### src/rtl/led_pattern_sequencer_pkg.sv
// led_pattern_sequencer_pkg
// Shared PD1 I/O encodings used by the LED pattern sequencer and its helpers.
//   mode_t       : 2-bit pattern select carried on the board switches
//   MODE_*       : pattern encodings (ROT_L, ROT_R, BOUNCE, FILL)
//   DIR_*        : bounce direction encodings
package led_pattern_sequencer_pkg;

    typedef logic [1:0] mode_t;

    localparam mode_t MODE_ROT_L  = 2'b00;
    localparam mode_t MODE_ROT_R  = 2'b01;
    localparam mode_t MODE_BOUNCE = 2'b10;
    localparam mode_t MODE_FILL   = 2'b11;

    localparam logic DIR_LEFT  = 1'b0;
    localparam logic DIR_RIGHT = 1'b1;

endpackage

### src/rtl/led_pattern_sequencer_rise_edge_detect.sv
// rise_edge_detect
// Single-register rising-edge detector, intended for reuse on debounced
// buttons as well as the timer square wave.
//   clk   : system clock, posedge
//   rst   : synchronous active-high reset
//   din   : level input, same clock domain
//   pulse : combinational, high while din=1 and the previous sample was 0
// RESET_VAL is the value the history register takes in reset; 1 means a
// din that is already high when reset releases is not seen as an edge.
module rise_edge_detect
    import led_pattern_sequencer_pkg::*;
#(
    parameter logic RESET_VAL = 1'b1
) (
    input  logic clk,
    input  logic rst,
    input  logic din,
    output logic pulse
);

    logic din_q;

    always_ff @(posedge clk) begin
        if (rst) begin
            din_q <= RESET_VAL;
        end else begin
            din_q <= din;
        end
    end

    assign pulse = din & ~din_q;

endmodule

### src/rtl/led_pattern_sequencer.sv
// led_pattern_sequencer
// Advances an LED pattern one step per rising edge of the timer square wave.
//   clk        : system clock, posedge
//   rst        : synchronous active-high reset
//   tick_in    : timer square wave; each rising edge requests one step
//   mode       : 00 ROT_L, 01 ROT_R, 10 BOUNCE, 11 FILL
//   pause      : 1 drops step requests (they are not queued)
//   leds       : registered LED pattern, WIDTH bits
//   step_pulse : registered, one cycle when leds advanced
//   wrap_pulse : registered, one cycle when the pattern completed a cycle
module led_pattern_sequencer
    import led_pattern_sequencer_pkg::*;
#(
    parameter int WIDTH = 8
) (
    input  logic             clk,
    input  logic             rst,
    input  logic             tick_in,
    input  logic [1:0]       mode,
    input  logic             pause,
    output logic [WIDTH-1:0] leds,
    output logic             step_pulse,
    output logic             wrap_pulse
);

    localparam int IDX_W = $clog2(WIDTH);
    localparam logic [IDX_W-1:0] FILL_LAST = IDX_W'(WIDTH - 1);

    logic             tick_rise;
    mode_t            mode_q;
    logic             chg;
    logic             step;
    logic             dir;
    logic [IDX_W-1:0] fill_idx;

    logic [WIDTH-1:0] fill_pat;
    logic             is_onehot;
    logic             pattern_ok;
    logic [WIDTH-1:0] nxt_leds;
    logic             nxt_dir;
    logic [IDX_W-1:0] nxt_fill;
    logic             nxt_wrap;

    rise_edge_detect #(
        .RESET_VAL (1'b1)
    ) u_tick_edge (
        .clk   (clk),
        .rst   (rst),
        .din   (tick_in),
        .pulse (tick_rise)
    );

    // A mode change restarts the pattern and swallows any edge in that cycle.
    assign chg  = (mode != mode_q);
    assign step = tick_rise & ~pause & ~chg;

    // Expected FILL pattern for the current index: bits 0..fill_idx lit.
    always_comb begin
        fill_pat = '0;
        for (int i = 0; i < WIDTH; i++) begin
            fill_pat[i] = (IDX_W'(i) <= fill_idx);
        end
    end

    assign is_onehot = (leds != '0) && ((leds & (leds - WIDTH'(1))) == '0);

    // Next pattern if a step happens now. An inconsistent pattern (only
    // reachable through a glitch) is replaced by the start pattern.
    always_comb begin
        nxt_leds   = leds;
        nxt_dir    = dir;
        nxt_fill   = fill_idx;
        nxt_wrap   = 1'b0;
        pattern_ok = 1'b0;
        case (mode_q)
            MODE_ROT_L: begin
                pattern_ok = is_onehot;
                nxt_leds   = {leds[WIDTH-2:0], leds[WIDTH-1]};
                nxt_wrap   = leds[WIDTH-1];
            end
            MODE_ROT_R: begin
                pattern_ok = is_onehot;
                nxt_leds   = {leds[0], leds[WIDTH-1:1]};
                nxt_wrap   = leds[0];
            end
            MODE_BOUNCE: begin
                // The turn happens on the step that reaches the end bit, so
                // a lit end bit with direction still pointing outward is bad.
                pattern_ok = is_onehot
                           && !((dir == DIR_LEFT)  && leds[WIDTH-1])
                           && !((dir == DIR_RIGHT) && leds[0]);
                if (dir == DIR_LEFT) begin
                    nxt_leds = leds << 1;
                    if (nxt_leds[WIDTH-1]) begin
                        nxt_dir = DIR_RIGHT;
                    end
                end else begin
                    nxt_leds = leds >> 1;
                    if (nxt_leds[0]) begin
                        nxt_dir  = DIR_LEFT;
                        nxt_wrap = 1'b1;
                    end
                end
            end
            default: begin
                pattern_ok = (leds == fill_pat);
                if (fill_idx == FILL_LAST) begin
                    nxt_fill = '0;
                    nxt_leds = WIDTH'(1);
                    nxt_wrap = 1'b1;
                end else begin
                    nxt_fill = fill_idx + 1'b1;
                    nxt_leds = {leds[WIDTH-2:0], 1'b1};
                end
            end
        endcase
        if (!pattern_ok) begin
            nxt_leds = WIDTH'(1);
            nxt_dir  = DIR_LEFT;
            nxt_fill = '0;
            nxt_wrap = 1'b0;
        end
    end

    always_ff @(posedge clk) begin
        if (rst) begin
            leds       <= WIDTH'(1);
            dir        <= DIR_LEFT;
            fill_idx   <= '0;
            step_pulse <= 1'b0;
            wrap_pulse <= 1'b0;
            mode_q     <= mode;
        end else begin
            mode_q <= mode;
            if (chg) begin
                leds       <= WIDTH'(1);
                dir        <= DIR_LEFT;
                fill_idx   <= '0;
                step_pulse <= 1'b0;
                wrap_pulse <= 1'b0;
            end else if (step) begin
                leds       <= nxt_leds;
                dir        <= nxt_dir;
                fill_idx   <= nxt_fill;
                step_pulse <= 1'b1;
                wrap_pulse <= nxt_wrap;
            end else begin
                step_pulse <= 1'b0;
                wrap_pulse <= 1'b0;
            end
        end
    end

endmodule

### config.mk
export PLATFORM = ihp-sg13g2
export DESIGN_NAME = led_pattern_sequencer
export DESIGN_NICKNAME = d
export VERILOG_FILES = /design/src/rtl/led_pattern_sequencer_pkg.sv /design/src/rtl/led_pattern_sequencer_rise_edge_detect.sv /design/src/rtl/led_pattern_sequencer.sv
export SDC_FILE = /design/constraint.sdc
export NUM_CORES = 1
export LEC_CHECK = 0
export BUFFER_PORTS_ARGS = -buffer_cell sg13g2_buf_4
export CORE_ASPECT_RATIO = 1.1
export CORE_MARGIN = 20
export CORE_UTILIZATION = 55
export CTS_BUF_LIST = sg13g2_buf_8 sg13g2_buf_16
export DETAILED_ROUTE_END_ITERATION = 6
export PLACE_DENSITY_LB_ADDON = 0.08
export SLEW_MARGIN = 20
export SYNTH_ARGS = -nofsm -noshare
export SYNTH_HDL_FRONTEND = slang
export SYNTH_HIERARCHICAL = 1
export SYNTH_SLANG_ARGS = --single-unit
### constraint.sdc
create_clock -name clk -period 2.6 [get_ports clk]
set_input_delay 0.13 -clock clk [delete_from_list [all_inputs] [get_ports clk]]
set_output_delay 0.13 -clock clk [all_outputs]
set_load 0.01 [all_outputs]
### ihp-sg13g2_excerpts/config.mk
# From ihp-sg13g2/config.mk (excerpt)
# A value set with ?= is a default, which the design's own settings replace.
export DONT_USE_CELLS += \
sg13g2_lgcp_1 \
sg13g2_sighold \
sg13g2_slgcp_1 \
sg13g2_dfrbp_2
export MIN_ROUTING_LAYER    ?= Metal2
export MAX_ROUTING_LAYER    ?= Metal5
### ihp-sg13g2_excerpts/tech.lef
# From ihp-sg13g2/lef/sg13g2_tech.lef (excerpt)
LAYER Metal1
  TYPE ROUTING ;
  DIRECTION HORIZONTAL ;
  PITCH 0.42 ;
  WIDTH 0.16 ;
END Metal1
LAYER Metal2
  TYPE ROUTING ;
  DIRECTION VERTICAL ;
  PITCH 0.48 ;
  WIDTH 0.20 ;
END Metal2
LAYER Metal3
  TYPE ROUTING ;
  DIRECTION HORIZONTAL ;
  PITCH 0.42 ;
  WIDTH 0.20 ;
END Metal3
LAYER Metal4
  TYPE ROUTING ;
  DIRECTION VERTICAL ;
  PITCH 0.48 ;
  WIDTH 0.20 ;
END Metal4
LAYER Metal5
  TYPE ROUTING ;
  DIRECTION HORIZONTAL ;
  PITCH 0.42 ;
  WIDTH 0.20 ;
END Metal5
# From ihp-sg13g2/lef/sg13g2_stdcell.lef (excerpt)
SITE CoreSite
  CLASS CORE ;
  SIZE 0.48 BY 3.78 ;
END CoreSite
### ihp-sg13g2_excerpts/setRC.tcl
# From ihp-sg13g2/setRC.tcl (excerpt)
# kohm/um and pF/um, for estimates until the routed wires are extracted.
set_layer_rc -layer Metal2 -resistance 2.53519E-03 -capacitance 1.69121E-04
set_layer_rc -layer Metal3 -resistance 1.54329E-03 -capacitance 1.82832E-04
set_layer_rc -layer Metal4 -resistance 6.31424E-04 -capacitance 1.66454E-04
set_layer_rc -layer Metal5 -resistance 6.84051E-04 -capacitance 8.57431E-05
set_wire_rc -signal -resistance 2.07259E-03 -capacitance 1.73072E-04
set_wire_rc -clock -resistance 2.48603E-03 -capacitance 1.44812E-04
### ihp-sg13g2_excerpts/cells.lib
/* An excerpt, not the whole library; the values are those that the flow read. It holds, for a
   selection of cell families, the type with the most total area after synthesis of the first run.
   Some cells of the worst setup path after synthesis of the first run are included. Some of that
   path's arcs have their delay table, with only the index points near the path's slews and loads.
   Everything else is left out. */
/* ihp-sg13g2/lib/sg13g2_stdcell_typ_1p20V_25C.lib */
library (sg13g2_stdcell_typ_1p20V_25C) {
  delay_model : table_lookup;
  capacitive_load_unit (1,pf);
  leakage_power_unit : "1pW";
  time_unit : "1ns";
  voltage_unit : "1V";
  input_threshold_pct_fall : 50;
  input_threshold_pct_rise : 50;
  nom_temperature : 25;
  nom_voltage : 1.2;
  output_threshold_pct_fall : 50;
  output_threshold_pct_rise : 50;
  slew_lower_threshold_pct_fall : 20;
  slew_lower_threshold_pct_rise : 20;
  slew_upper_threshold_pct_fall : 80;
  slew_upper_threshold_pct_rise : 80;
  operating_conditions (sg13g2_stdcell_typ_1p20V_25C) {
    process : 1;
    temperature : 25;
    voltage : 1.2;
  }
  lu_table_template (TIMING_DELAY_7x7ds1) {
    variable_1 : input_net_transition;
    variable_2 : total_output_net_capacitance;
  }
  cell (sg13g2_a21oi_1) {
    area : 9.072;
    cell_leakage_power : 114.477;
    pin (Y) {
      direction : "output";
      function : "!((A1*A2)+B1)";
      max_capacitance : 0.3;
    }
    pin (A1) {
      direction : "input";
      capacitance : 0.00301392;
    }
    pin (A2) {
      direction : "input";
      capacitance : 0.00304949;
    }
    pin (B1) {
      direction : "input";
      capacitance : 0.00287829;
    }
  }
  cell (sg13g2_a21oi_2) {
    area : 14.5152;
    pin (Y) {
      direction : "output";
      function : "!((A1*A2)+B1)";
      max_capacitance : 0.6;
      timing () {
        related_pin : "A1";
        timing_sense : negative_unate;
        timing_type : combinational;
        cell_fall (TIMING_DELAY_7x7ds1) {
          index_1 ("0.0186, 0.0966, 0.174");
          index_2 ("0.001, 0.0468");
          values ( \
            "0.0360945, 0.133629", \
            "0.0637239, 0.17566", \
            "0.0806653, 0.212489" \
          );
        }
      }
    }
    pin (A1) {
      direction : "input";
      capacitance : 0.00581304;
    }
    pin (A2) {
      direction : "input";
      capacitance : 0.00608028;
    }
    pin (B1) {
      direction : "input";
      capacitance : 0.00564011;
    }
  }
  cell (sg13g2_buf_8) {
    area : 23.5872;
    cell_leakage_power : 692.69;
    pin (X) {
      direction : "output";
      function : "A";
      max_capacitance : 2.4;
      timing () {
        related_pin : "A";
        timing_sense : positive_unate;
        timing_type : combinational;
        cell_rise (TIMING_DELAY_7x7ds1) {
          index_1 ("0.0186, 0.0966, 0.174");
          index_2 ("0.001, 0.1872");
          values ( \
            "0.0558704, 0.128711", \
            "0.0936785, 0.167695", \
            "0.118276, 0.194256" \
          );
        }
      }
    }
    pin (A) {
      direction : "input";
      capacitance : 0.00856578;
    }
  }
  cell (sg13g2_dfrbpq_1) {
    area : 48.9888;
    cell_leakage_power : 510.516;
    pin (Q) {
      direction : "output";
      function : "IQ";
      max_capacitance : 0.3;
      timing () {
        related_pin : "CLK";
        timing_sense : non_unate;
        timing_type : rising_edge;
        cell_fall (TIMING_DELAY_7x7ds1) {
          index_1 ("0.0186, 0.0966");
          index_2 ("0.001, 0.0234");
          values ( \
            "0.154285, 0.209118", \
            "0.191894, 0.246853" \
          );
        }
      }
    }
    pin (CLK) {
      direction : "input";
      capacitance : 0.00276968;
    }
    pin (D) {
      direction : "input";
      capacitance : 0.00141962;
    }
    pin (RESET_B) {
      direction : "input";
      capacitance : 0.00508666;
    }
    ff (IQ,IQN) {
      clear : "RESET_B'";
      clocked_on : "CLK";
      next_state : "D";
    }
  }
  cell (sg13g2_inv_1) {
    area : 5.4432;
    cell_leakage_power : 63.0032;
    pin (Y) {
      direction : "output";
      function : "!(A)";
      max_capacitance : 0.3;
    }
    pin (A) {
      direction : "input";
      capacitance : 0.00286745;
    }
  }
  cell (sg13g2_o21ai_1) {
    area : 9.072;
    cell_leakage_power : 126.64;
    pin (Y) {
      direction : "output";
      function : "!((A1+A2)*B1)";
      max_capacitance : 0.3;
    }
    pin (A1) {
      direction : "input";
      capacitance : 0.00337155;
    }
    pin (A2) {
      direction : "input";
      capacitance : 0.0033406;
    }
    pin (B1) {
      direction : "input";
      capacitance : 0.00320963;
    }
  }
  cell (sg13g2_or2_1) {
    area : 9.072;
    pin (X) {
      direction : "output";
      function : "(A+B)";
      max_capacitance : 0.3;
      timing () {
        related_pin : "A";
        timing_sense : positive_unate;
        timing_type : combinational;
        cell_fall (TIMING_DELAY_7x7ds1) {
          index_1 ("0.0186, 0.0966, 0.174");
          index_2 ("0.001, 0.0234");
          values ( \
            "0.0927283, 0.157376", \
            "0.122088, 0.187558", \
            "0.142595, 0.209748" \
          );
        }
      }
    }
    pin (A) {
      direction : "input";
      capacitance : 0.00246875;
    }
    pin (B) {
      direction : "input";
      capacitance : 0.00229712;
    }
  }
}
Use of the excerpt's cells after synthesis of the first run
Instances and area
  dfrbpq_1: number 17, area 832.8 um2
  o21ai_1: number 29, area 263.1 um2
  buf_8: number 6, area 141.5 um2
  a21oi_1: number 14, area 127.0 um2
  inv_1: number 13, area 70.8 um2
  or2_1: number 6, area 54.4 um2
  a21oi_2: number 1, area 14.5 um2
  types not in the excerpt (28): number 84, area 914.2 um2
  total: number 170, area 2418.4 um2

Cell delays on the worst setup path before layout of the first run
No wires, ideal clock.
Launch
  kind: reg2reg
  launch clock arrival: 0.0000 ns
Arc by arc
  dfrbpq_1: arc CLK -> Q, edge in and out rise -> fall, slew at the input 0.0000 ns, output load 0.0184 pF, arc delay 0.1879 ns
  buf_8: arc A -> X, edge in and out fall -> fall, slew at the input 0.0644 ns, output load 0.0257 pF, arc delay 0.0937 ns
  or4_1: arc A -> X, edge in and out fall -> fall, slew at the input 0.0267 ns, output load 0.0082 pF, arc delay 0.2168 ns
  or2_1: arc B -> X, edge in and out fall -> fall, slew at the input 0.0586 ns, output load 0.0030 pF, arc delay 0.1082 ns
  a221oi_1: arc A1 -> Y, edge in and out fall -> rise, slew at the input 0.0287 ns, output load 0.0086 pF, arc delay 0.1782 ns
  and2_2: arc B -> X, edge in and out rise -> rise, slew at the input 0.1758 ns, output load 0.0112 pF, arc delay 0.1628 ns
  buf_8: arc A -> X, edge in and out rise -> rise, slew at the input 0.0468 ns, output load 0.0369 pF, arc delay 0.0837 ns
  a21oi_2: arc A1 -> Y, edge in and out rise -> fall, slew at the input 0.0329 ns, output load 0.0025 pF, arc delay 0.0444 ns
  or2_1: arc A -> X, edge in and out fall -> fall, slew at the input 0.0366 ns, output load 0.0014 pF, arc delay 0.1007 ns
At the end point
  arrival time: 1.1765 ns
  data required time: 2.4808 ns
  slack: 1.3043 ns

==> summary.md, run 1 <==
| Metric | Value |
|---|---|
| Run status | `finished clean` |
| CP required | `2620 ps` |
| Final Non-Filler Cells | `209` |
| Startpoint types | `flop` |
| Finished Core Util | `68.3%` |
| Cell count after synthesis | `170` |
| Fin crit share | `64.9%` |
| Die ar. | `11300 sq um` |
| Clk root buf | `buf_8` |
| Worst setup EP type | `flop` |
| Grt total ovfl | `0` |
| Static leakage | `between 90 and 100 nW` |
| Routed Antenna Nets | `0` |
| Antenna diodes | `0` |
| Final TNS setup | `0 ps` |
| Average wire per standard cell | `21.8 um` |
| CORE AREA | `around 4000 sq um` |
| Worst-Margin Slew | `336 ps` |
| Fmax | `592 MHz` |
| Cells after DPL | `201` |
| Clock power share | `35.8%` |
| Worst slack at placement | `988 ps` |
| RSZ-0062 raised after global routing | `no` |
| Vias per inst | `6.31` |
| Worst slew margin | `86.6%` |
| Top cells by area, synth | `dfrbpq_1 34%, o21ai_1 11%, buf_8 5.9%` |
| Final setup viols | `0` |
| Largest net degree at the start of global routing | `9` |
| Io pins | `16` |
| Top-area cell type share of the netlist area | `34.4%` |
| Combinational Power Share | `7.3%` |
| Minimum period implied by the final worst setup slack | `1690 ps` |
| Iter 0 DRT Violations | `86` |
| Metal4 WL | `about 250 um` |
| Clock-pin slew on the worst setup and hold paths | `about 30 ps` |
| Post-synthesis cell type count | `35` |
| Wl on Metal2 | `2440 um` |
| Post-detail-place hpwl | `3630 um` |
| Flops & latches, synth | `17` |
| Initial Utilization | `between 50% and 60%` |
| Vias post-DR | `1318` |
| VDD IR max | `2.32 mV` |
| Die W | `a little over 100 um` |
| Clock Sinks | `17` |
| Cell Pwr Density | `226 nW/um^2` |
| Global-route wire length before repair | `7570 um` |
| Total GRT Usage | `5.99%` |
| GPL Wtd Cong | `roughly 0.47` |
| Tapcells | `0` |
| Sequential power share | `56.9%` |
| Initial antenna violation count | `0` |
| Drt pass-1 iters | `4` |
| Setup CP Type | `flop to flop` |
| Vias in the first global route | `1255` |
| Row count | `17` |
| CTS resizes | `0` |
| Final net count | `between 200 and 250` |
| Final setup margin | `912 ps` |
| Syn Area/Cell | `14.2 sq um` |
| Critical Path AT | `roughly 1700 ps` |
| Total power | `approximately 0.00062 W` |
| CTS tree | `built` |
| Max-fanout violation count | `0` |
| Num CTS Buffers | `5` |
| Synth warn | `4` |
| Metal3 WL | `1860 um` |
| Residual DRC | `0` |
| Clock Skew | `4.21 ps` |
| Routed wire length | `4550 um` |
| Clk Latency, worst-skew pair | `140 ps` |
| Crit-path max FO | `8` |
| Seq/Total Area, Yosys | `34.4%` |
| # port buffers | `15` |
| Post-CTS Setup Inserts | `0` |
| Layout cell share with drive strength beyond 1 | `13.4%` |
| CTS H-Tree Depth | `2` |
| Die height | `110 um` |
| Switching portion of total power | `17.3%` |
| Pint | `0.000517 W` |
| Slew Limit Fails | `0` |
| Mapped cell area | `about 2400 sq um` |
| Hold WC Path Type | `input pin to flop` |
| Sw power | `0.000108 W` |
| Layout Area Growth over Synthesis | `14.2%` |
| Final Hold Viols | `0` |
| Leading area contributor after synthesis | `dfrbpq_1` |
| Clock buffer depth | `2` |
| Max-Cap Viols | `0` |
| Post-CTS Hold Fix Bufs | `0` |
==> stage by stage <==
step                      cell area (sq um)  hold WS, ps
after floorplan                        2530          162
after global placement                 2630          228
after detailed placement               2630          229
after CTS                              2760         77.0
after global routing                   2760         74.4
final                                  2760         82.0
==> sequential cells by signal, summed over array words and instances (netlist names) <==
| register | cells |
|---|---|
| leds | 8 |
| fill_idx | 3 |
| mode_q | 2 |
| dir | 1 |
| step_pulse | 1 |
| u_tick_edge/din_q | 1 |
| wrap_pulse | 1 |
==> cell usage after synthesis, drive strengths merged <==
library cell,number
o21ai,29
dfrbpq,17
a21oi,15
buf,15
inv,13
or2,9
nor2,8
nand2,7
nand3,7
a22oi,6
a21o,5
nand2b,5
nor4,5
and2,4
and3,4
a221oi,3
nand4,3
and4,2
mux2,2
nor2b,2
nor3,2
tiehi,2
xor2,2
mux4,1
nand3b,1
or4,1
==> cell type report <==
cell class              instances  area [sq um]
clock inverters                 3          16.3
flip-flops and latches         17           833
repair buffers                 31           334
tie cells                      17           123
clock buffers                   5           118
fillers                       210          1280
multi-input cells             123          1270
inverters                      13          70.8
==> final timing paths <==
kind	start	to	slack, ps	depth (start not counted)
setup / recovery	leds[1]	wrap_pulse	910	8
hold / removal	mode[0]	mode_q[0]	80	1
setup reg to reg	leds[1]	wrap_pulse	910	8
hold reg to reg	fill_idx[1]	fill_idx[1]	320	2
==> cell families (layout without fill, tap and decap cells) <==
group | Yosys count | after routing | synth area share (%)
compound gates | 58 | 58 | 23.8
other cells | 2 | 17 | 0.600
simple gates | 60 | 60 | 24.2
buf+inv | 28 | 52 | 12.6
xor+xnor | 2 | 2 | 1.20
mux | 3 | 3 | 3.15
flops | 17 | 17 | 34.4
==> worst max-delay path, stage by stage (launching register included) <==
cell and delay, ps:
dfrbpq_1 230, buf_1 150, or4_1 250, or2_1 120, a221oi_1 230, and2_2 220, buf_1 150, or2_2 120
and3_1 100
==> layer usage <==
layer / track usage (%) / vias up / part of all wire [%]
Metal4: 0.0426 / 0 / 5.5
Metal1: - / 677 / -
Metal5: 0 / - / 0
Metal2: 16.3 / 577 / 54
Metal3: 8.60 / 64 / 41
==> power by group through the flow <==
stage                      logic, W  registers, W  clock network (W)
after floorplan           0.0000362      0.000358                  0
after global placement    0.0000432      0.000358                  0
after detailed placement  0.0000440      0.000359                  0
after CTS                 0.0000444      0.000356           0.000227
after global routing      0.0000506      0.000356           0.000238
final                     0.0000456      0.000356           0.000224
==> cells in the final DEF, fill, tap and decap left out, drive strengths merged, types with 3 or more instances in the layout <==
master / synthesis / final
a21o: 5 / 5
a21oi: 15 / 15
a221oi: 3 / 3
a22oi: 6 / 6
and2: 4 / 4
and3: 4 / 4
buf: 15 / 36
dfrbpq: 17 / 17
inv: 13 / 16
nand2: 7 / 7
nand2b: 5 / 5
nand3: 7 / 7
nand4: 3 / 3
nor2: 8 / 8
nor4: 5 / 5
o21ai: 29 / 29
or2: 9 / 9
tiehi: 2 / 17
Note: power is estimated with default switching activity, not from simulation.
==> inputs of run 2 (changes only) <==
Clock period 2.6 ns to 1.8 ns, I/O delays scaled along.
==> run 2 against run 1 <==
Clock-buffer cell count unchanged; setup slack worse by 700 ps; core utilization up 0.22 points; total power grew 44%; sequential share of layout area down 0.099 points; wire length increased by 1.4%; critical path type unchanged; largest cell class unchanged.
==> summary.md, run 2 (synthesis results as in run 1) <==
| Metric | Value |
|---|---|
| Slowest stage cell, crit path | `a221oi_1` |
| Die height | `110 um` |
| Final setup margin | `~210 ps` |
| Worst-Margin Slew | `roughly 360 ps` |
| Row count | `17` |
| Clock-pin slew on the worst setup and hold paths | `about 30 ps` |
| GPL Wtd Cong | `between 0.4 and 0.5` |
| Initial antenna violation count | `0` |
| Slew Limit Fails | `0` |
| Max-fanout violation count | `0` |
| # port buffers | `15` |
| Vias post-DR | `~1300` |
| Critical path's top delay family | `simple AND/OR/NAND/NOR gates` |
| Finished Core Util | `68.6%` |
| Routed wire length | `~4600 um` |
| Largest net degree at the start of global routing | `9` |
| Grt total ovfl | `0` |
| Layout Area Growth over Synthesis | `14.6%` |
| CTS resizes | `0` |
| Clock Skew | `2.86 ps` |
| Die W | `103 um` |
| Critical Path AT | `between 1500 and 2000 ps` |
| Final Non-Filler Cells | `210` |
| Fin crit share | `88.3%` |
| Metal3 WL | `1950 um` |
| Vias in the first global route | `1283` |
| Total GRT Usage | `5.94%` |
| Crit-path max FO | `8` |
| Worst slack at placement | `253 ps` |
| Regs by FF count | `leds x8, fill_idx x3, mode_q x2` |
| Final setup viols | `0` |
| Final net count | `roughly 220` |
| CTS tree | `built` |
| VDD IR max | `5.83 mV` |
| Drt pass-1 iters | `4` |
| CORE AREA | `4040 sq um` |
| Final TNS setup | `0 ps` |
| Worst setup EP type | `flop` |
| Run status | `finished clean` |
| Total power | `around 0.0009 W` |
| Hold depth | `1` |
| Vias per inst | `6.39` |
| CP peak stage delay | `230 ps` |
| Setup CP Type | `flop to flop` |
| Metal4 WL | `264 um` |
| Clock Sinks | `17` |
| Max-Cap Viols | `0` |
| Post-detail-place hpwl | `3610 um` |
| Fmax | `approximately 630 MHz` |
| Post-CTS Hold Fix Bufs | `0` |
| Clk root buf | `buf_8` |
| Worst path buffer plus inverter count | `2` |
| Die ar. | `11300 sq um` |
| Average wire per standard cell | `22.0 um` |
| Levels on crit path | `8` |
| Initial Utilization | `59.9%` |
| CP required | `1820 ps` |
| Storage cell area | `833 sq um` |
| RSZ-0062 raised after global routing | `no` |
| Io pins | `16` |
| Final Hold Viols | `0` |
| Static leakage | `93.8 nW` |
| Fillers | `212` |
| Largest register by flop count | `leds` |
| Routed Antenna Nets | `0` |
| Iter 0 DRT Violations | `76` |
| Cells after DPL | `202` |
| Residual DRC | `0` |
| Minimum period implied by the final worst setup slack | `about 1600 ps` |
| Cell Pwr Density | `325 nW/um^2` |
| Commonest non-fill, non-tap cell in the layout | `o21ai_1` |
| Multi-input logic area | `~1300 sq um` |
| Cells on worst reg2reg path | `8` |
| Crit-path cells | `buf_1, nor4_1, nor3_1, a221oi_1, and2_2, buf_1, or2_2, and3_1` |
| Post-CTS Setup Inserts | `0` |
| Antenna diodes | `0` |
| Layout cell share with drive strength beyond 1 | `~14%` |
| Hold WC Path Type | `input pin to flop` |
| Max reg flops | `8` |
| Clk Latency, worst-skew pair | `140 ps` |
| CP most frequent cell | `buf_1` |
| Worst slew margin | `a little under nine tenths` |
| Num CTS Buffers | `5` |
| Startpoint types | `flop` |
| Global-route wire length before repair | `roughly 7500 um` |
| CTS H-Tree Depth | `2` |
| Tapcells | `0` |
| Most frequent cells in the layout | `29 x o21ai_1, 17 x dfrbpq_1, 17 x tiehi` |
| Wl on Metal2 | `2390 um` |
| Clock buffer depth | `2` |
==> run 2: changes by cell type in the layout (fill, tap and decap cells not counted) <==
cell,change
buf_2,+1
==> run 2: layout make-up <==
class                   count  area share [%]
multi-input cells         123            45.7
flip-flops and latches     17            30.1
repair buffers             32            12.4
tie cells                  17            4.45
clock buffers               5            4.26
inverters                  13            2.55
clock inverters             3           0.589
==> run 2: path summary, 6_finish.rpt <==
path	startpoint	end	slack (ps)
worst max-delay path	leds[0]	wrap_pulse	210
worst min-delay path	mode[0]	mode_q[0]	40
worst max register to register	leds[0]	wrap_pulse	210
worst min register to register	fill_idx[2]	fill_idx[2]	360
==> run 2: worst register-to-register path: stages, from the launching register on <==
cell      delay [ps]
dfrbpq_1         200
buf_1            160
nor4_1           180
nor3_1            80
a221oi_1         230
and2_2           190
buf_1            180
or2_2            140
and3_1           100
==> run 2: metal layers <==
layer,part of all wire [%],up-vias,track usage [%]
Metal4,5.7,2,0.255
Metal3,42,71,8.79
Metal5,0.11,-,0
Metal1,-,677,-
Metal2,52,591,15.6
==> run 2: through the flow <==
stage	hold WS, ps	cell area [sq um]
final	42.2	2770
after global routing	33.2	2770
after CTS	37.5	2770
after detailed placement	190	2640
after global placement	189	2640
after floorplan	122	2530
==> run 2: power by group <==
part	internal [W]	switching (W)
clock network	0.000209	0.000112
registers	0.000511	0.00000244
logic	0.0000266	0.0000401
total	0.000747	0.000154
==> inputs of run 3 (changes only) <==
Settings changed: PLACE_DENSITY set to 0.76, PLACE_DENSITY_LB_ADDON 0.08 to unset.
==> run 3 against run 2 <==
Non-clock buffer count unchanged; cell count unchanged; critical path depth unchanged; flip-flop and latch count unchanged; die area unchanged; clock skew about the same; via count up 0.82%.
==> summary.md, run 3 (synthesis results as in run 1) <==
| Metric | Value |
|---|---|
| Critical Path AT | `1570 ps` |
| Hold depth | `1` |
| Drt pass-1 iters | `4` |
| Post-detail-place hpwl | `3740 um` |
| Fmax | `648 MHz` |
| CP most frequent cell | `buf_1` |
| Total GRT Usage | `between 6 and 7%` |
| Minimum period implied by the final worst setup slack | `around 1500 ps` |
| Grt total ovfl | `0` |
| Initial Utilization | `59.9%` |
| Startpoint types | `flop` |
| Layout cell share with drive strength beyond 1 | `roughly an eighth` |
| Placed cell area | `2630 sq um` |
| Worst-Margin Slew | `345 ps` |
| Die ar. | `approximately 11000 sq um` |
| Storage cell area | `833 sq um` |
| Slew Limit Fails | `0` |
| Row count | `17` |
| Regs by FF count | `leds x8, fill_idx x3, mode_q x2` |
| Multi-input logic area | `1270 sq um` |
| Routed Antenna Nets | `0` |
| Final setup viols | `0` |
| Clock Skew | `3.34 ps` |
| CTS H-Tree Depth | `2` |
| Finished Core Util | `68.5%` |
| Largest register by flop count | `leds` |
| Antenna diodes | `0` |
| Residual DRC | `0` |
| Num CTS Buffers | `5` |
| Slowest stage cell, crit path | `dfrbpq_1` |
| Cell Pwr Density | `between 300 and 400 nW/um^2` |
| Clock-pin slew on the worst setup and hold paths | `30 ps` |
| Clk Latency, worst-skew pair | `around 140 ps` |
| Crit-path max FO | `8` |
| Vias post-DR | `1352` |
| Fin crit share | `a little under nine tenths` |
| Global-route wire length before repair | `7920 um` |
| Hold WC Path Type | `input pin to flop` |
| Final net count | `215` |
| Crit-path cells | `buf_1, nor4_1, nor3_1, a221oi_1, and2_2, buf_1, or2_2, and3_1` |
| Max-Cap Viols | `0` |
| CTS resizes | `0` |
| Worst setup EP type | `flop` |
| Fillers | `203` |
| Post-CTS Setup Inserts | `0` |
| Clock Sinks | `17` |
| GPL Wtd Cong | `0.475` |
| Final TNS setup | `0 ps` |
| Die W | `around 100 um` |
| Setup CP Type | `flop to flop` |
| Clock buffer depth | `2` |
| CP required | `1830 ps` |
| CTS tree | `built` |
| Layout Area Growth over Synthesis | `14.5%` |
| Initial antenna violation count | `0` |
| Post-route cell area | `2770 sq um` |
| Largest net degree at the start of global routing | `9` |
| Static leakage | `about 95 nW` |
| Most frequent cells in the layout | `29 x o21ai_1, 17 x dfrbpq_1, 17 x tiehi, 17 x buf_1, 16 x inv_1` |
| Average wire per standard cell | `between 20 and 25 um` |
| Vias in the first global route | `1312` |
| Hold WS | `40.1 ps` |
| Max reg flops | `8` |
| Max-fanout violation count | `0` |
| Io pins | `16` |
| CORE AREA | `4040 sq um` |
| Final Hold Viols | `0` |
| Commonest non-fill, non-tap cell in the layout | `o21ai_1` |
| Die height | `around 110 um` |
| Vias per inst | `6.44` |
| Worst slew margin | `approximately 86%` |
| Tapcells | `0` |
| Post-CTS Hold Fix Bufs | `0` |
| Cells on worst reg2reg path | `8` |
| CP peak stage delay | `between 200 and 250 ps` |
| Clk root buf | `buf_8` |
| Run status | `finished clean` |
| Iter 0 DRT Violations | `178` |
| Routed wire length | `4780 um` |
| RSZ-0062 raised after global routing | `no` |
| # port buffers | `15` |
| VDD IR max | `6.17 mV` |
| R2R setup slack | `260 ps` |
[run 3: routing by layer]
layer,vias up,routed length [um],GRT usage [%]
Metal1,675,-,-
Metal4,0,390,0.128
Metal3,77,2050,9.43
Metal2,600,2340,16.7
Metal5,-,0,0
[run 3: layout make-up]
| cell class | count | share of cell area [%] |
|---|---|---|
| multi-input combinational | 123 | 45.7 |
| timing repair buffer | 32 | 12.3 |
| inverter | 13 | 2.56 |
| sequential | 17 | 30.1 |
| clock buffer | 5 | 4.26 |
| tie | 17 | 4.46 |
| clock inverter | 3 | 0.590 |
[run 3: path summary, 6_finish.rpt]
path / startpoint / endpoint
setup / recovery: leds[1] / wrap_pulse
hold / removal: mode[1] / mode_q[1]
setup reg to reg: leds[1] / wrap_pulse
hold reg to reg: fill_idx[0] / fill_idx[0]
[run 3: worst max-delay path: cells and delay by family (launching register included)]
family | cells | cell delay, ps
AOI/OAI and AO/OA | 1 | 220
DFF | 1 | 220
and+or+nand+nor | 5 | 690
buffers and inverters | 2 | 310
[run 3: through the flow]
stage	std cells	setup WS (ps)	total power, W
after CTS	210	281	0.000903
final	210	258	0.000898
after global routing	210	137	0.000928
after global placement	202	345	0.000579
after floorplan	185	504	0.000569
after detailed placement	202	289	0.000581
[run 3: where the power goes]
part | total [W] | internal (W) | switching [W]
logic | 0.0000651 | 0.0000262 | 0.0000389
clock network | 0.000319 | 0.000209 | 0.000110
registers | 0.000514 | 0.000511 | 0.00000328
total | 0.000898 | 0.000746 | 0.000152
